$ cat config.mk
export PLATFORM = asap7
export DESIGN_NAME = hazard_ctrl_flat
export DESIGN_NICKNAME = d
export VERILOG_FILES = /design/src/rtl/hazard_if.sv /design/src/rtl/hazard_ctrl.sv /design/src/flat_wrapper.sv
export SDC_FILE = /design/constraint.sdc
export NUM_CORES = 1
export LEC_CHECK = 0
export BUFFER_PORTS_ARGS = -buffer_cell BUFx2_ASAP7_75t_R
export CORE_ASPECT_RATIO = 0.75
export CORE_MARGIN = 1.2
export CORE_UTILIZATION = 51
export CORNER = WC
export DETAILED_ROUTE_END_ITERATION = 8
export PLACE_DENSITY = 0.76
export SYNTH_ARGS = -nofsm -noshare
export SYNTH_HDL_FRONTEND = slang
export SYNTH_SLANG_ARGS = --single-unit
$ cat constraint.sdc
# times in ps, capacitances in fF
create_clock -name clk -period 1572 [get_ports clk]
set_input_delay 393 -clock clk [delete_from_list [all_inputs] [get_ports clk]]
set_output_delay 393 -clock clk [all_outputs]
set_load 3 [all_outputs]
$ cat src/rtl/hazard_if.sv
// Bundle of pipeline-facing signals for hazard_ctrl: ID operand info, branch/memory status in,
// stage enables, flush/bubble, forwarding selects and perf counters out.
`timescale 1ns/1ps
interface hazard_if #(
  parameter int unsigned PERF_W = 16
);
  logic              id_valid_inst;
  logic [4:0]        id_rs1_idx;
  logic              id_rs1_used;
  logic [4:0]        id_rs2_idx;
  logic              id_rs2_used;
  logic [4:0]        id_dest_reg_idx;
  logic              id_reg_wr;
  logic              id_rd_mem;
  logic              ex_take_branch;
  logic              mem_busy;

  logic              pc_enable;
  logic              if_id_enable;
  logic              if_id_flush;
  logic              id_ex_enable;
  logic              id_ex_bubble;
  logic              ex_mem_enable;
  logic              mem_wb_enable;
  logic [1:0]        fwd_a_sel;
  logic [1:0]        fwd_b_sel;
  logic [1:0]        ctrl_state;
  logic [PERF_W-1:0] perf_stall_cnt;
  logic [PERF_W-1:0] perf_flush_cnt;

  // Pipeline side
  modport master (
    output id_valid_inst, id_rs1_idx, id_rs1_used, id_rs2_idx, id_rs2_used,
           id_dest_reg_idx, id_reg_wr, id_rd_mem, ex_take_branch, mem_busy,
    input  pc_enable, if_id_enable, if_id_flush, id_ex_enable, id_ex_bubble,
           ex_mem_enable, mem_wb_enable, fwd_a_sel, fwd_b_sel, ctrl_state,
           perf_stall_cnt, perf_flush_cnt
  );

  // Hazard controller side
  modport slave (
    input  id_valid_inst, id_rs1_idx, id_rs1_used, id_rs2_idx, id_rs2_used,
           id_dest_reg_idx, id_reg_wr, id_rd_mem, ex_take_branch, mem_busy,
    output pc_enable, if_id_enable, if_id_flush, id_ex_enable, id_ex_bubble,
           ex_mem_enable, mem_wb_enable, fwd_a_sel, fwd_b_sel, ctrl_state,
           perf_stall_cnt, perf_flush_cnt
  );
endinterface

$ cat src/rtl/hazard_ctrl.sv
// 5-stage pipeline hazard controller: scoreboard-based RAW stalls, branch flush, memory freeze.
// Optional macro FORWARDING_EN enables EX-operand bypass selects and load-use-only stalls.
`timescale 1ns/1ps
module hazard_ctrl #(
  parameter int unsigned PERF_W = 16
) (
  input logic     clk,
  input logic     rst,
  hazard_if.slave hz
);

  typedef enum logic [1:0] {
    StRun    = 2'd0,
    StStall  = 2'd1,
    StFlush  = 2'd2,
    StFreeze = 2'd3
  } ctrl_e;

  typedef struct packed {
    logic       valid;
    logic [4:0] dest;
    logic       is_load;
    logic [4:0] rs1;
    logic [4:0] rs2;
  } slot_t;

  slot_t             ex_q, mem_q, wb_q, ex_d;
  ctrl_e             state_q, state_d;
  logic [PERF_W-1:0] stall_cnt_q, stall_cnt_d;
  logic [PERF_W-1:0] flush_cnt_q, flush_cnt_d;

  logic hit_rs1, hit_rs2, raw;
  logic pc_en, if_id_en, if_id_fl, id_ex_en, id_ex_bub, ex_mem_en, mem_wb_en;
  logic [1:0] fwd_a, fwd_b;

  function automatic logic slot_hit(slot_t s, logic [4:0] r);
    return s.valid && (s.dest == r);
  endfunction

`ifdef FORWARDING_EN
  function automatic logic [1:0] fwd_pick(slot_t m, slot_t w, logic [4:0] r);
    if (slot_hit(m, r)) begin
      return 2'b01;
    end else if (slot_hit(w, r)) begin
      return 2'b10;
    end
    return 2'b00;
  endfunction

  // Only a load still in EX cannot be bypassed in time.
  assign hit_rs1 = slot_hit(ex_q, hz.id_rs1_idx) && ex_q.is_load;
  assign hit_rs2 = slot_hit(ex_q, hz.id_rs2_idx) && ex_q.is_load;
  // Unused source fields were stored as x0, which never matches a valid writer.
  assign fwd_a   = fwd_pick(mem_q, wb_q, ex_q.rs1);
  assign fwd_b   = fwd_pick(mem_q, wb_q, ex_q.rs2);
`else
  assign hit_rs1 = slot_hit(ex_q, hz.id_rs1_idx) || slot_hit(mem_q, hz.id_rs1_idx) ||
                   slot_hit(wb_q, hz.id_rs1_idx);
  assign hit_rs2 = slot_hit(ex_q, hz.id_rs2_idx) || slot_hit(mem_q, hz.id_rs2_idx) ||
                   slot_hit(wb_q, hz.id_rs2_idx);
  assign fwd_a   = 2'b00;
  assign fwd_b   = 2'b00;

  logic unused_ex_fields;
  assign unused_ex_fields = ^{ex_q.is_load, ex_q.rs1, ex_q.rs2};
`endif

  logic unused_fields;
  assign unused_fields = ^{mem_q.is_load, mem_q.rs1, mem_q.rs2, wb_q.is_load, wb_q.rs1, wb_q.rs2};

  assign raw = (hz.id_rs1_used && (hz.id_rs1_idx != 5'd0) && hit_rs1) ||
               (hz.id_rs2_used && (hz.id_rs2_idx != 5'd0) && hit_rs2);

  always_comb begin
    state_d     = StRun;
    pc_en       = 1'b1;
    if_id_en    = 1'b1;
    if_id_fl    = 1'b0;
    id_ex_en    = 1'b1;
    id_ex_bub   = 1'b0;
    ex_mem_en   = 1'b1;
    mem_wb_en   = 1'b1;
    stall_cnt_d = stall_cnt_q;
    flush_cnt_d = flush_cnt_q;

    if (hz.mem_busy) begin
      state_d   = StFreeze;
      pc_en     = 1'b0;
      if_id_en  = 1'b0;
      id_ex_en  = 1'b0;
      ex_mem_en = 1'b0;
      mem_wb_en = 1'b0;
    end else if (hz.ex_take_branch) begin
      // ID holds wrong-path work, so any RAW it shows is irrelevant.
      state_d     = StFlush;
      if_id_fl    = 1'b1;
      id_ex_bub   = 1'b1;
      flush_cnt_d = (&flush_cnt_q) ? flush_cnt_q : flush_cnt_q + PERF_W'(1);
    end else if (raw && hz.id_valid_inst) begin
      state_d     = StStall;
      pc_en       = 1'b0;
      if_id_en    = 1'b0;
      id_ex_bub   = 1'b1;
      stall_cnt_d = (&stall_cnt_q) ? stall_cnt_q : stall_cnt_q + PERF_W'(1);
    end
  end

  always_comb begin
    ex_d = '0;
    if (!id_ex_bub && hz.id_valid_inst) begin
      ex_d.valid   = hz.id_reg_wr && (hz.id_dest_reg_idx != 5'd0);
      ex_d.dest    = hz.id_dest_reg_idx;
      ex_d.is_load = hz.id_rd_mem;
      ex_d.rs1     = hz.id_rs1_used ? hz.id_rs1_idx : 5'd0;
      ex_d.rs2     = hz.id_rs2_used ? hz.id_rs2_idx : 5'd0;
    end
  end

  always_ff @(posedge clk) begin
    if (rst) begin
      ex_q        <= '0;
      mem_q       <= '0;
      wb_q        <= '0;
      state_q     <= StRun;
      stall_cnt_q <= '0;
      flush_cnt_q <= '0;
    end else begin
      state_q     <= state_d;
      stall_cnt_q <= stall_cnt_d;
      flush_cnt_q <= flush_cnt_d;
      if (state_d != StFreeze) begin
        ex_q  <= ex_d;
        mem_q <= ex_q;
        wb_q  <= mem_q;
      end
    end
  end

  assign hz.pc_enable      = pc_en;
  assign hz.if_id_enable   = if_id_en;
  assign hz.if_id_flush    = if_id_fl;
  assign hz.id_ex_enable   = id_ex_en;
  assign hz.id_ex_bubble   = id_ex_bub;
  assign hz.ex_mem_enable  = ex_mem_en;
  assign hz.mem_wb_enable  = mem_wb_en;
  assign hz.fwd_a_sel      = fwd_a;
  assign hz.fwd_b_sel      = fwd_b;
  assign hz.ctrl_state     = state_q;
  assign hz.perf_stall_cnt = stall_cnt_q;
  assign hz.perf_flush_cnt = flush_cnt_q;

endmodule

$ cat src/flat_wrapper.sv
// flat-port wrapper written by rule: the top's interface ports become plain ports
module hazard_ctrl_flat 
#(
  parameter int unsigned PERF_W = 16
)
  (clk, rst, hz_id_valid_inst, hz_id_rs1_idx, hz_id_rs1_used, hz_id_rs2_idx, hz_id_rs2_used, hz_id_dest_reg_idx, hz_id_reg_wr, hz_id_rd_mem, hz_ex_take_branch, hz_mem_busy, hz_pc_enable, hz_if_id_enable, hz_if_id_flush, hz_id_ex_enable, hz_id_ex_bubble, hz_ex_mem_enable, hz_mem_wb_enable, hz_fwd_a_sel, hz_fwd_b_sel, hz_ctrl_state, hz_perf_stall_cnt, hz_perf_flush_cnt);
  hazard_if #(.PERF_W(PERF_W)) hz_i ();
  input logic clk;
  input logic rst;
  input wire logic [$bits(hz_i.id_valid_inst)-1:0] hz_id_valid_inst;
  input wire logic [$bits(hz_i.id_rs1_idx)-1:0] hz_id_rs1_idx;
  input wire logic [$bits(hz_i.id_rs1_used)-1:0] hz_id_rs1_used;
  input wire logic [$bits(hz_i.id_rs2_idx)-1:0] hz_id_rs2_idx;
  input wire logic [$bits(hz_i.id_rs2_used)-1:0] hz_id_rs2_used;
  input wire logic [$bits(hz_i.id_dest_reg_idx)-1:0] hz_id_dest_reg_idx;
  input wire logic [$bits(hz_i.id_reg_wr)-1:0] hz_id_reg_wr;
  input wire logic [$bits(hz_i.id_rd_mem)-1:0] hz_id_rd_mem;
  input wire logic [$bits(hz_i.ex_take_branch)-1:0] hz_ex_take_branch;
  input wire logic [$bits(hz_i.mem_busy)-1:0] hz_mem_busy;
  output wire logic [$bits(hz_i.pc_enable)-1:0] hz_pc_enable;
  output wire logic [$bits(hz_i.if_id_enable)-1:0] hz_if_id_enable;
  output wire logic [$bits(hz_i.if_id_flush)-1:0] hz_if_id_flush;
  output wire logic [$bits(hz_i.id_ex_enable)-1:0] hz_id_ex_enable;
  output wire logic [$bits(hz_i.id_ex_bubble)-1:0] hz_id_ex_bubble;
  output wire logic [$bits(hz_i.ex_mem_enable)-1:0] hz_ex_mem_enable;
  output wire logic [$bits(hz_i.mem_wb_enable)-1:0] hz_mem_wb_enable;
  output wire logic [$bits(hz_i.fwd_a_sel)-1:0] hz_fwd_a_sel;
  output wire logic [$bits(hz_i.fwd_b_sel)-1:0] hz_fwd_b_sel;
  output wire logic [$bits(hz_i.ctrl_state)-1:0] hz_ctrl_state;
  output wire logic [$bits(hz_i.perf_stall_cnt)-1:0] hz_perf_stall_cnt;
  output wire logic [$bits(hz_i.perf_flush_cnt)-1:0] hz_perf_flush_cnt;
  assign hz_i.id_valid_inst = hz_id_valid_inst;
  assign hz_i.id_rs1_idx = hz_id_rs1_idx;
  assign hz_i.id_rs1_used = hz_id_rs1_used;
  assign hz_i.id_rs2_idx = hz_id_rs2_idx;
  assign hz_i.id_rs2_used = hz_id_rs2_used;
  assign hz_i.id_dest_reg_idx = hz_id_dest_reg_idx;
  assign hz_i.id_reg_wr = hz_id_reg_wr;
  assign hz_i.id_rd_mem = hz_id_rd_mem;
  assign hz_i.ex_take_branch = hz_ex_take_branch;
  assign hz_i.mem_busy = hz_mem_busy;
  assign hz_pc_enable = hz_i.pc_enable;
  assign hz_if_id_enable = hz_i.if_id_enable;
  assign hz_if_id_flush = hz_i.if_id_flush;
  assign hz_id_ex_enable = hz_i.id_ex_enable;
  assign hz_id_ex_bubble = hz_i.id_ex_bubble;
  assign hz_ex_mem_enable = hz_i.ex_mem_enable;
  assign hz_mem_wb_enable = hz_i.mem_wb_enable;
  assign hz_fwd_a_sel = hz_i.fwd_a_sel;
  assign hz_fwd_b_sel = hz_i.fwd_b_sel;
  assign hz_ctrl_state = hz_i.ctrl_state;
  assign hz_perf_stall_cnt = hz_i.perf_stall_cnt;
  assign hz_perf_flush_cnt = hz_i.perf_flush_cnt;
  hazard_ctrl #(.PERF_W(PERF_W)) u_core (.clk(clk), .rst(rst), .hz(hz_i));
endmodule
After elaboration in Yosys (flattened, before gate mapping)
Index checks and enable logic that the tools add are counted.

cells by class
  $add $sub $neg = 2
  eq/ne operators = 7
  mux-type cells = 15
  bitwise operators = 4
  reduce and logical (&&, ||, !) cells = 26

operators by type and width
  cell                                                              count
  16-bit by 1-bit adder with 16-bit output (second input constant)  2
  16-bit AND reduction                                              2
  5-bit == test                                                     6
  17-bit two-way mux                                                1
  5-bit nonzero test                                                3
  1-bit logical AND                                                 13
  1-bit two-way mux                                                 10
  5-bit two-way mux                                                 2
  1-bit logical OR                                                  5
  2-bit two-way mux                                                 2
  1-bit NOT                                                         4
  4-bit AND reduction                                               1
  3-bit AND reduction                                               1
  2-bit != test (second input constant)                             1
  1-bit zero test                                                   1

word-level totals
  bits in registers = 52

Longest topological paths before layout
Gate-level depths: netlist of the first run.

  word-level depth = 13
  depth in mapped cells = 9
  gate-level depth less buffers = 7

Worst setup path after synthesis of the first run
No wires, ideal clock.

  path kind = input port to output port
  start point = in hz_id_rs1_idx[0]
  end point = out hz_pc_enable
  arrival time = 744.9 ps
  path slack = 434.1 ps
  cell stages on the path = 8
  path buffers = 2
  cells stage by stage = XOR2x2 AND5x1 OA211x2 OA31x2 NOR2x1 OA21x2 BUFx2 BUFx2

on the way
  longest elaborated chain between the ends = 10
  elaborated cells between the ends (all ways) = 16
  classes of those cells = 3 x eq/ne; 3 x mux; 10 x reduce/logical

ends and longest elaborated chain
  element                           RTL line            RTL
  start, declared                   flat_wrapper.sv:11  input wire logic [$bits(hz_i.id_rs1_idx)-1:0] hz_id_rs1_idx;
  5-bit == test                     hazard_ctrl.sv:37   return s.valid && (s.dest == r);
  1-bit logical AND                 hazard_ctrl.sv:37
  1-bit logical OR (2 in a row)     hazard_ctrl.sv:57   assign hit_rs1 = slot_hit(ex_q, hz.id_rs1_idx) || slot_hit(mem_q, hz.id_rs1_idx) ||
  1-bit logical AND *               hazard_ctrl.sv:71   assign raw = (hz.id_rs1_used && (hz.id_rs1_idx != 5'd0) && hit_rs1) ||
  1-bit logical OR *                hazard_ctrl.sv:71
  1-bit logical AND *               hazard_ctrl.sv:99   end else if (raw && hz.id_valid_inst) begin
  1-bit two-way mux * (3 in a row)  -
  end, declared                     flat_wrapper.sv:20  output wire logic [$bits(hz_i.pc_enable)-1:0] hz_pc_enable;

Mark *: on every way between the ends. The rest lies on a longest branch, timed or not.

Worst setup path in the final report of the first run
  start point = in hz_id_rs1_idx[3]
  end point = out hz_pc_enable

on the way
  longest elaborated chain between the ends = 10
  elaborated cells between the ends (all ways) = 16
  classes of those cells = 3 x eq/ne; 3 x mux; 10 x reduce/logical

ends and longest elaborated chain
  element                        RTL line           RTL
  5-bit == test                  hazard_ctrl.sv:37
  1-bit logical AND              hazard_ctrl.sv:37
  1-bit logical OR (2 in a row)  hazard_ctrl.sv:57
  1-bit logical AND *            hazard_ctrl.sv:71
  1-bit logical OR *             hazard_ctrl.sv:71
  1-bit logical AND *            hazard_ctrl.sv:99
  1-bit two-way mux *            hazard_ctrl.sv:99
  1-bit two-way mux *            hazard_ctrl.sv:93  end else if (hz.ex_take_branch) begin
  1-bit two-way mux *            hazard_ctrl.sv:86  if (hz.mem_busy) begin

Marked as above.

==> impl_metrics.yaml, run 1 <==
run_status:
  status: "finished, final reports clean"
detailed_routing:
  firstDrtPassIters: 3
  route.m4.wl_um: 89
  first_iter_violations: 82
  m2_length_um: 322
  wl_um: 779
  wl_m3_um: 331
  wire_per_inst_um: 1.72
  vias_per_cell: 6.72
  vias: 3049
  drtAntennaViolNets: 0
  drcViolationCount: 0
yosys:
  ys_types: 27
  synth_top_area_cell: "DFFHQNx1"
  synth_area_per_cell_um2: 0.120
  synth_top_cell_area_share: 0.349
  syn_inst: 361
  yosys-top-cells-area: "DFFHQNx1, XOR2x2, NAND2x1"
  synthesis.area_um2: 43.5
  ys_warn_count: 1
  ys_ff_latch: 52
  yosysSeqAreaShare: 0.349
critical_path:
  ff2ff_setup_slack_ps: 960
  required_ps: 1179
  worstPathMaxFanout: 17
  worst-setup-path-type: "input pin to output port"
  cp.arrival_ps: 823
  worstSetupStartpointType: "input pin"
  end_kind: "output port"
timing:
  timing.final.crit_period_ps: 1216
  fin_crit_sh: 0.773
  fmax_mhz: 823
  fin_skew_ps: 10.3
  fin_ws_ps: 356
  finalSetupViolCount: 0
  slew_viol_final: 0
  hold_viol_final: 0
  slew_headroom: 0.266
  worst_slew_pin_slew_ps: 235
  rsz0062_at_grt: "false"
  setup_tns_ps: 0
  whs_ps: 82.0
clock_network:
  cts.clk_slew.worst_paths_ps: 70
  cts_made_buffers: 5
  cts_tree: "done"
  clkSinkCount: 52
  post-cts-setup-buffers: 0
  clkLatencyLatePin_ps: 84
  cts_resized: 0
  cts_hold_repair.buffers: 0
  clockRootBuffer: "BUFx2"
  cts_max_level: 2
  clk_path_buf_depth: 2
place:
  dpl.hpwl_um: 610
  io_buffers: 63
  pre_cts_ws_ps: 359
  globalplace.congestion: 0.575
  place_area_um2: 46.8
layout:
  nNetsFinal: 419
  drive_gt1_frac: 0.386
  finalCoreUtilization: 0.573
  regArea_um2: 15.2
  fill_cells: 470
  syn2layout_area_growth_pct: 9.33
  n_antenna_cell: 0
  design_area_um2: 47.5
  multi_input_area_um2: 22.8
global_route:
  track_usage: 0.0706
  grt_pass1_vias: 2809
  grt_overflow: 0
  grt_pass1_wl_um: 1270
  grt_max_degree: 47
floorplan:
  io_pins: 69
  rows: 29
  initial_core_util: 0.524
  die_w_um: 13.1
  core-area_um2: 82.9
  die_h_um: 10.4
  die-area_um2: 136
power_and_ir_drop:
  p_leak_uw: 0.588
  ir_worst_vdd_mv: 0.619
  power_density_nw_per_um2: 1140
run:
  cap_viol_max_count: 0
worst_hold_path:
  hold_class: "register to register"
[cells in the final DEF, fill, tap and decap left out, types with 2 or more instances in the layout]
master | netlist | routed
BUFx2 | 35 | 68
INVx1 | 54 | 53
DFFHQNx1 | 52 | 52
NAND2x1 | 33 | 33
XOR2x2 | 27 | 27
AND3x1 | 24 | 24
OA211x2 | 21 | 21
AO21x1 | 12 | 12
OA21x2 | 11 | 11
NOR2x1 | 11 | 11
OR3x1 | 11 | 11
AND2x2 | 10 | 10
OR2x2 | 10 | 10
AND4x1 | 9 | 9
OR4x1 | 9 | 9
OR5x1 | 8 | 8
AOI21x1 | 6 | 6
OAI21x1 | 6 | 6
TIELOx1 | 1 | 4
AND5x1 | 3 | 3
BUFx4f | 1 | 2
[layout make-up]
cell class / count / share of cell area
sequential: 52 / 0.319
tie: 4 / 0.00368
timing repair buffer: 63 / 0.0967
clock inverter: 1 / 0.00153
tap: 58 / 0.0356
multi-input combinational: 215 / 0.481
inverter: 54 / 0.0500
clock buffer: 7 / 0.0126
[where the power goes]
group | internal (uW) | switching (uW) | total, uW
Combinational | 4.07 | 3.61 | 8.13
Sequential | 31.3 | 0.731 | 32.2
Clock | 4.60 | 9.20 | 13.8
[per-stage QoR]
step / power [uW] / instances
6_report: 54.1 / 454
3_3_place_gp: 41.5 / 446
4_1_cts: 54.5 / 454
5_1_grt: 55.7 / 454
3_5_place_dp: 41.6 / 446
2_1_floorplan: 40.2 / 364
[metal layers]
metal  track usage  vias to the layer above  share of wire
M1               -                     1240              -
M2           0.171                     1590           0.41
M3           0.120                      181           0.42
M4          0.0365                       38           0.11
M5          0.0220                        0          0.046
M6               0                        0              0
M7               0                        -              0
[cell families (layout without fill, tap and decap cells)]
group | Yosys count | count (layout) | synth area share
compound gates | 59 | 59 | 0.151
xor+xnor | 28 | 28 | 0.103
buf+inv | 93 | 125 | 0.124
flops | 52 | 52 | 0.349
other cells | 1 | 4 | 0.00101
simple gates | 128 | 128 | 0.271
[cells in the mapped netlist]
master	instances
BUFx4f	1
OA21x2	11
OR5x1	8
OR2x2	10
OR3x1	11
NOR2x1	11
AND3x1	24
OA211x2	21
AND4x1	9
AOI21x1	6
BUFx6f	2
AND2x2	10
OR4x1	9
TIELOx1	1
INVx1	54
BUFx2	35
AO21x1	12
AOI221x1	1
DFFHQNx1	52
XNOR2x2	1
XOR2x2	27
BUFx3	1
AND5x1	3
AO22x1	1
OA31x2	1
NAND2x1	33
OAI21x1	6
[path summary, 6_finish.rpt]
kind | cells after the start | start | to
setup / recovery | 8 | hz_id_rs1_idx[3] | hz_pc_enable
setup reg to reg | 7 | u_core.hz.perf_flush_cnt[2] | u_core.hz.perf_flush_cnt[12]
hold reg to reg | 1 | u_core.hz.perf_flush_cnt[15] | u_core.hz.perf_flush_cnt[14]
hold / removal | 1 | u_core.hz.perf_flush_cnt[15] | u_core.hz.perf_flush_cnt[14]
[state kept, by name (all words and copies together) (netlist names)]
register,count
u_core.ex_q,6
u_core.mem_q,6
u_core.hz.perf_stall_cnt,16
u_core.hz.perf_flush_cnt,16
u_core.wb_q,6
u_core.hz.ctrl_state,2
[worst max-delay path, cell delays in order]
cell and delay [ps]:
BUFx2 35, XOR2x2 54, AND5x1 58, OA211x2 42, OA31x2 44, NOR2x1 76, OA21x2 74, BUFx2 42
Note: power is estimated with default switching activity, not from simulation.
==> run 2, diff against run 1 <==
==> constraint.sdc (replaced) <==
# times in ps, capacitances in fF
create_clock -name clk -period 1175 [get_ports clk]
set_input_delay 293.75 -clock clk [delete_from_list [all_inputs] [get_ports clk]]
set_output_delay 293.75 -clock clk [all_outputs]
set_load 3 [all_outputs]
==> run 2 against run 1 <==
Hold slack improved by 0.35 ps. Clock skew is 0.26 ps lower. Non-clock buffer count increased by 1. Final area is 0.34% lower. Global-route usage is essentially flat. Count of clock-buffer cells in the layout fell by 2. Combinational power up 32%. Register-to-register slack worse by 410 ps. Clock power rose by 13%. Utilization decreased by 0.19 points. Critical path type unchanged. Largest power group unchanged.
==> impl_metrics.yaml, run 2 (same netlist as run 1, synthesis figures left out) <==
clock_network:
  cts_hold_repair.buffers: 0
  clkSinkCount: 52
  cts.clk_slew.worst_paths_ps: 67
  cts_resized: 0
  clk_path_buf_depth: 2
  cts_max_level: 2
  clockRootBuffer: "BUFx2"
  cts_tree: "done"
  cts_made_buffers: 5
  post-cts-setup-buffers: 0
  clkLatencyLatePin_ps: 83
detailed_routing:
  first_iter_violations: 108
  vias: 2983
  drtAntennaViolNets: 0
  drcViolationCount: 0
  wire_per_inst_um: 1.70
  firstDrtPassIters: 3
  route.m4.wl_um: 76
  wl_um: 769
  vias_per_cell: 6.58
  wl_m3_um: 326
  m2_length_um: 326
global_route:
  grt_pass1_vias: 2837
  grt_pass1_wl_um: 1270
  use_m4: 0.0294
  grt_max_degree: 47
  m2_usage: 0.170
  track_usage: 0.0704
  grt_overflow: 0
  gr-usage-m3: 0.121
  gr-max-usage-layer: "M2"
timing:
  worst_slew_pin_slew_ps: 224
  setup_tns_ps: 0
  timing.final.crit_period_ps: 964
  fmax_mhz: 1040
  rsz0062_at_grt: "false"
  slew_viol_final: 0
  fin_ws_ps: 211
  slew_headroom: 0.299
  fin_crit_sh: 0.820
  fin_skew_ps: 10.1
  hold_viol_final: 0
  finalSetupViolCount: 0
layout:
  final_common_cell: "BUFx2"
  syn2layout_area_growth_pct: 8.96
  drive_gt1_frac: 0.385
  layout_common_cells: "BUFx2, INVx1, DFFHQNx1, NAND2x1, XOR2x2"
  n_antenna_cell: 0
  nNetsFinal: 420
  stdcell_count: 453
  finalCoreUtilization: 0.571
power_and_ir_drop:
  p_leak_uw: 0.585
  ir_worst_vdd_mv: 0.741
  power_density_nw_per_um2: 1460
  fin_total_pwr_uw: 69.4
floorplan:
  core-area_um2: 82.9
  initial_core_util: 0.524
  die_h_um: 10.4
  io_pins: 69
  die_w_um: 13.1
  rows: 29
  die-area_um2: 136
critical_path:
  r2r_cells: 7
  worst-setup-path-type: "input pin to output port"
  required_ps: 881
  end_kind: "output port"
  r2r-start: "u_core.hz.perf_flush_cnt[0]"
  cp.arrival_ps: 670
  r2r-end: "u_core.hz.perf_flush_cnt[2]"
  worstPathMaxFanout: 8
  ff2ff_setup_slack_ps: 553
  crit_start: "hz_id_rs1_idx[3]"
  worstSetupStartpointType: "input pin"
  endpoint: "hz_pc_enable"
place:
  globalplace.congestion: 0.578
  pre_cts_ws_ps: 214
  placedCellCount: 447
  io_buffers: 63
  dpl.hpwl_um: 601
run:
  cap_viol_max_count: 0
worst_hold_path:
  hold_depth: 1
  hold_class: "register to register"
run_status:
  status: "finished, final reports clean"
[run 2: changes by cell type in the layout (fill, tap and decap cells not counted), sizes merged]
cell  before  now
BUF       70   69
[run 2: report_power, final]
part	internal, uW	total, uW	switching [uW]
Combinational	5.46	10.7	4.83
Clock	3.76	15.6	11.9
Sequential	41.9	43.0	0.977
[run 2: worst min path at each step]
stage,slack [ps],start,endpoint
after floorplan,80,u_core.hz.perf_flush_cnt[15],u_core.hz.perf_flush_cnt[14]
after global placement,84,u_core.hz.perf_flush_cnt[15],u_core.hz.perf_flush_cnt[14]
after detailed placement,85,u_core.hz.perf_flush_cnt[15],u_core.hz.perf_flush_cnt[14]
after CTS,83,u_core.hz.perf_flush_cnt[15],u_core.hz.perf_flush_cnt[14]
after global routing,87,u_core.hz.perf_flush_cnt[15],u_core.hz.perf_flush_cnt[14]
final,82,u_core.hz.perf_flush_cnt[15],u_core.hz.perf_flush_cnt[14]
[run 2: worst max-delay path, cell delays in order]
cell	delay, ps
BUFx2	36
XOR2x2	54
AND5x1	58
OA211x2	42
OA31x2	44
NOR2x1	40
OA21x2	58
BUFx2	41
[run 2: per-stage QoR]
step	hold WS, ps	cell area, um2
CTS	83.3	47.4
floorplan	80.0	43.6
detailed placement	84.6	46.9
global route	86.8	47.4
global placement	83.7	46.9
finish	82.3	47.4
[run 2: per-layer routing]
layer  vias to the layer above  part of all wire
M6                           0                 0
M2                        1562              0.42
M1                        1240                 -
M5                           0             0.052
M7                           -                 0
M4                          40             0.099
M3                         141              0.42
[run 2: cell type report]
type	instances	area, um2
clock buffer	5	0.365
timing repair buffer	64	4.67
tie	4	0.175
fill	494	35.5
sequential	52	15.2
tap	58	1.69
inverter	54	2.38
clock inverter	1	0.0729
multi-input combinational	215	22.8
==> run 3, diff against run 2 <==
--- a/config.mk
+++ b/config.mk
@@ -5,13 +5,14 @@
 export SDC_FILE = /design/constraint.sdc
 export NUM_CORES = 1
 export LEC_CHECK = 0
+export ABC_AREA = 1
 export BUFFER_PORTS_ARGS = -buffer_cell BUFx2_ASAP7_75t_R
 export CORE_ASPECT_RATIO = 0.75
 export CORE_MARGIN = 1.2
 export CORE_UTILIZATION = 51
 export CORNER = WC
 export DETAILED_ROUTE_END_ITERATION = 8
-export PLACE_DENSITY = 0.76
+export PLACE_DENSITY = 0.77
 export SYNTH_ARGS = -nofsm -noshare
 export SYNTH_HDL_FRONTEND = slang
 export SYNTH_SLANG_ARGS = --single-unit
==> constraint.sdc (replaced) <==
# times in ps, capacitances in fF
create_clock -name clk -period 860 [get_ports clk]
set_input_delay 215 -clock clk [delete_from_list [all_inputs] [get_ports clk]]
set_output_delay 215 -clock clk [all_outputs]
set_load 3 [all_outputs]
==> run 3 against run 2 <==
Area after synthesis grew 21%. Combinational power grew 92%. Worst setup slack lost 94 ps. Non-clock buffer count grew 6.
==> impl_metrics.yaml, run 3 <==
timing:
  rsz0062_at_grt: "false"
  fin_skew_ps: 6.35
  timing.final.crit_period_ps: 743
  hold_viol_final: 0
  fmax_mhz: 1350
  slew_viol_final: 0
  fin_crit_sh: 0.864
  worst_slew_pin_slew_ps: 268
  slew_headroom: 0.164
  setup_tns_ps: 0
  finalSetupViolCount: 0
critical_path:
  worst-setup-path-type: "input pin to output port"
  slowest_delay_ps: 50
  ff2ff_setup_slack_ps: 280
  crit_buf_inv: 2
  r2r-end: "u_core.hz.perf_flush_cnt[9]"
  critPathTopFamily: "compound AO/OA/AOI/OAI gates"
  required_ps: 645
  critical_path.cell_chain: "BUFx2, XNOR2x2, NOR3x1, NAND2x1, NAND2x1, OAI21x1, AOI21x1, AOI21x1, BUFx2"
  cp.arrival_ps: 528
  end_kind: "output port"
  r2r-start: "u_core.hz.perf_flush_cnt[0]"
  worstSetupStartpointType: "input pin"
  endpoint: "hz_if_id_enable"
  critical_path_depth: 9
  r2r_cells: 9
  worstPathMaxFanout: 5
  critPathSlowestCell: "XNOR2x2"
  crit_start: "hz_id_rs1_idx[0]"
floorplan:
  core-area_um2: 101
  rows: 32
  initial_core_util: 0.523
  io_pins: 69
  die_h_um: 11.2
  die_w_um: 14.1
  die-area_um2: 158
layout:
  regArea_um2: 15.2
  fill_cells: 554
  multi_input_area_um2: 33.2
  nNetsFinal: 475
  layout_common_cells: "BUFx2, AOI21x1, DFFHQNx1, INVx1, NAND2x1"
  drive_gt1_frac: 0.350
  stdcell_count: 515
  syn2layout_area_growth_pct: 11.1
  design_area_um2: 58.5
  final_common_cell: "BUFx2"
  n_antenna_cell: 0
detailed_routing:
  drtAntennaViolNets: 0
  wire_per_inst_um: 1.73
  wl_um: 892
  vias_per_cell: 6.50
  firstDrtPassIters: 3
  first_iter_violations: 55
  vias: 3350
  drcViolationCount: 0
clock_network:
  post-cts-setup-buffers: 0
  clk_path_buf_depth: 2
  cts_tree: "done"
  clkSinkCount: 52
  cts_made_buffers: 5
  cts_max_level: 2
  cts_resized: 0
  clockRootBuffer: "BUFx4"
  cts.clk_slew.worst_paths_ps: 42
  cts_hold_repair.buffers: 0
  clkLatencyLatePin_ps: 85
yosys:
  yosys-top-cells-area: "DFFHQNx1, AOI21x1, XOR2x2"
  synth-async-reset-ratio: 0
  ys_dominant_reg_cell: "DFFHQNx1"
  ys_types: 32
  ys_warn_count: 1
  ys_ff_latch: 52
  synth_top_area_cell: "DFFHQNx1"
  yosysSeqAreaShare: 0.288
  synth_top_cell_area_share: 0.288
  synthesis.area_um2: 52.7
  synth_area_per_cell_um2: 0.133
  ys_top_cells_by_count: "AOI21x1, DFFHQNx1, INVx1"
  syn_inst: 395
run:
  cap_viol_max_count: 0
place:
  place_area_um2: 57.8
  io_buffers: 63
  dpl.hpwl_um: 712
  placedCellCount: 508
  globalplace.congestion: 0.551
power_and_ir_drop:
  power_density_nw_per_um2: 1870
  ir_worst_vdd_mv: 0.636
  fin_total_pwr_uw: 109
  p_leak_uw: 0.672
global_route:
  grt_max_degree: 41
  grt_pass1_vias: 3292
  track_usage: 0.0730
  grt_pass1_wl_um: 1520
  grt_overflow: 0
run_status:
  status: "finished, final reports clean"
worst_hold_path:
  hold_class: "register to register"
run 3: through the flow:
stage / setup slack, ps / util / hold slack (ps)
final: 117 / 0.581 / 89.5
after CTS: 118 / 0.581 / 89.2
after floorplan: 168 / - / 84.1
after detailed placement: 119 / 0.573 / 89.1
after global placement: 121 / 0.573 / 88.3
after global routing: 106 / 0.581 / 92.2
run 3: final cells by class:
cell class	count	share of cell area
Clock buffer	7	0.0127
Inverter	47	0.0381
Multi-Input combinational cell	271	0.568
Sequential cell	52	0.259
Tap cell	64	0.0319
Tie cell	4	0.00299
Timing Repair Buffer	70	0.0877
run 3: logic make-up after synthesis:
logic type / after synthesis / synth area share
buffers and inverters: 71 / 0.0811
flip-flops: 52 / 0.288
AND/OR/NAND/NOR: 118 / 0.260
XOR/XNOR: 45 / 0.137
other: 1 / 0.000830
AO/OA/AOI/OAI: 108 / 0.233
run 3: worst min-delay path by stage:
stage                                             from                            to  slack [ps]  depth (start not counted)
after detailed placement  u_core.hz.perf_flush_cnt[15]  u_core.hz.perf_flush_cnt[15]          89                          1
after floorplan                        u_core.wb_q[16]               u_core.wb_q[16]          84                          1
after global placement    u_core.hz.perf_flush_cnt[15]  u_core.hz.perf_flush_cnt[15]          88                          1
after global routing      u_core.hz.perf_flush_cnt[15]  u_core.hz.perf_flush_cnt[15]          92                          1
final                     u_core.hz.perf_flush_cnt[15]  u_core.hz.perf_flush_cnt[15]          89                          1
after CTS                 u_core.hz.perf_flush_cnt[15]  u_core.hz.perf_flush_cnt[15]          89                          1
run 3: where the power goes:
part / total [uW] / internal, uW / switching [uW]
Combinational: 20.5 / 9.17 / 10.8
Sequential: 59.9 / 57.7 / 2.09
Clock: 29.0 / 11.6 / 17.4
run 3: routing by layer:
metal | GRT usage | up-vias | share of wire | routed length, um
M1 | - | 1382 | - | -
M2 | 0.173 | 1790 | 0.42 | 373
M3 | 0.137 | 137 | 0.45 | 401
M4 | 0.0261 | 41 | 0.091 | 81
M5 | 0.0214 | 0 | 0.040 | 36
M6 | 0 | 0 | 0 | 0
M7 | 0 | - | 0 | 0
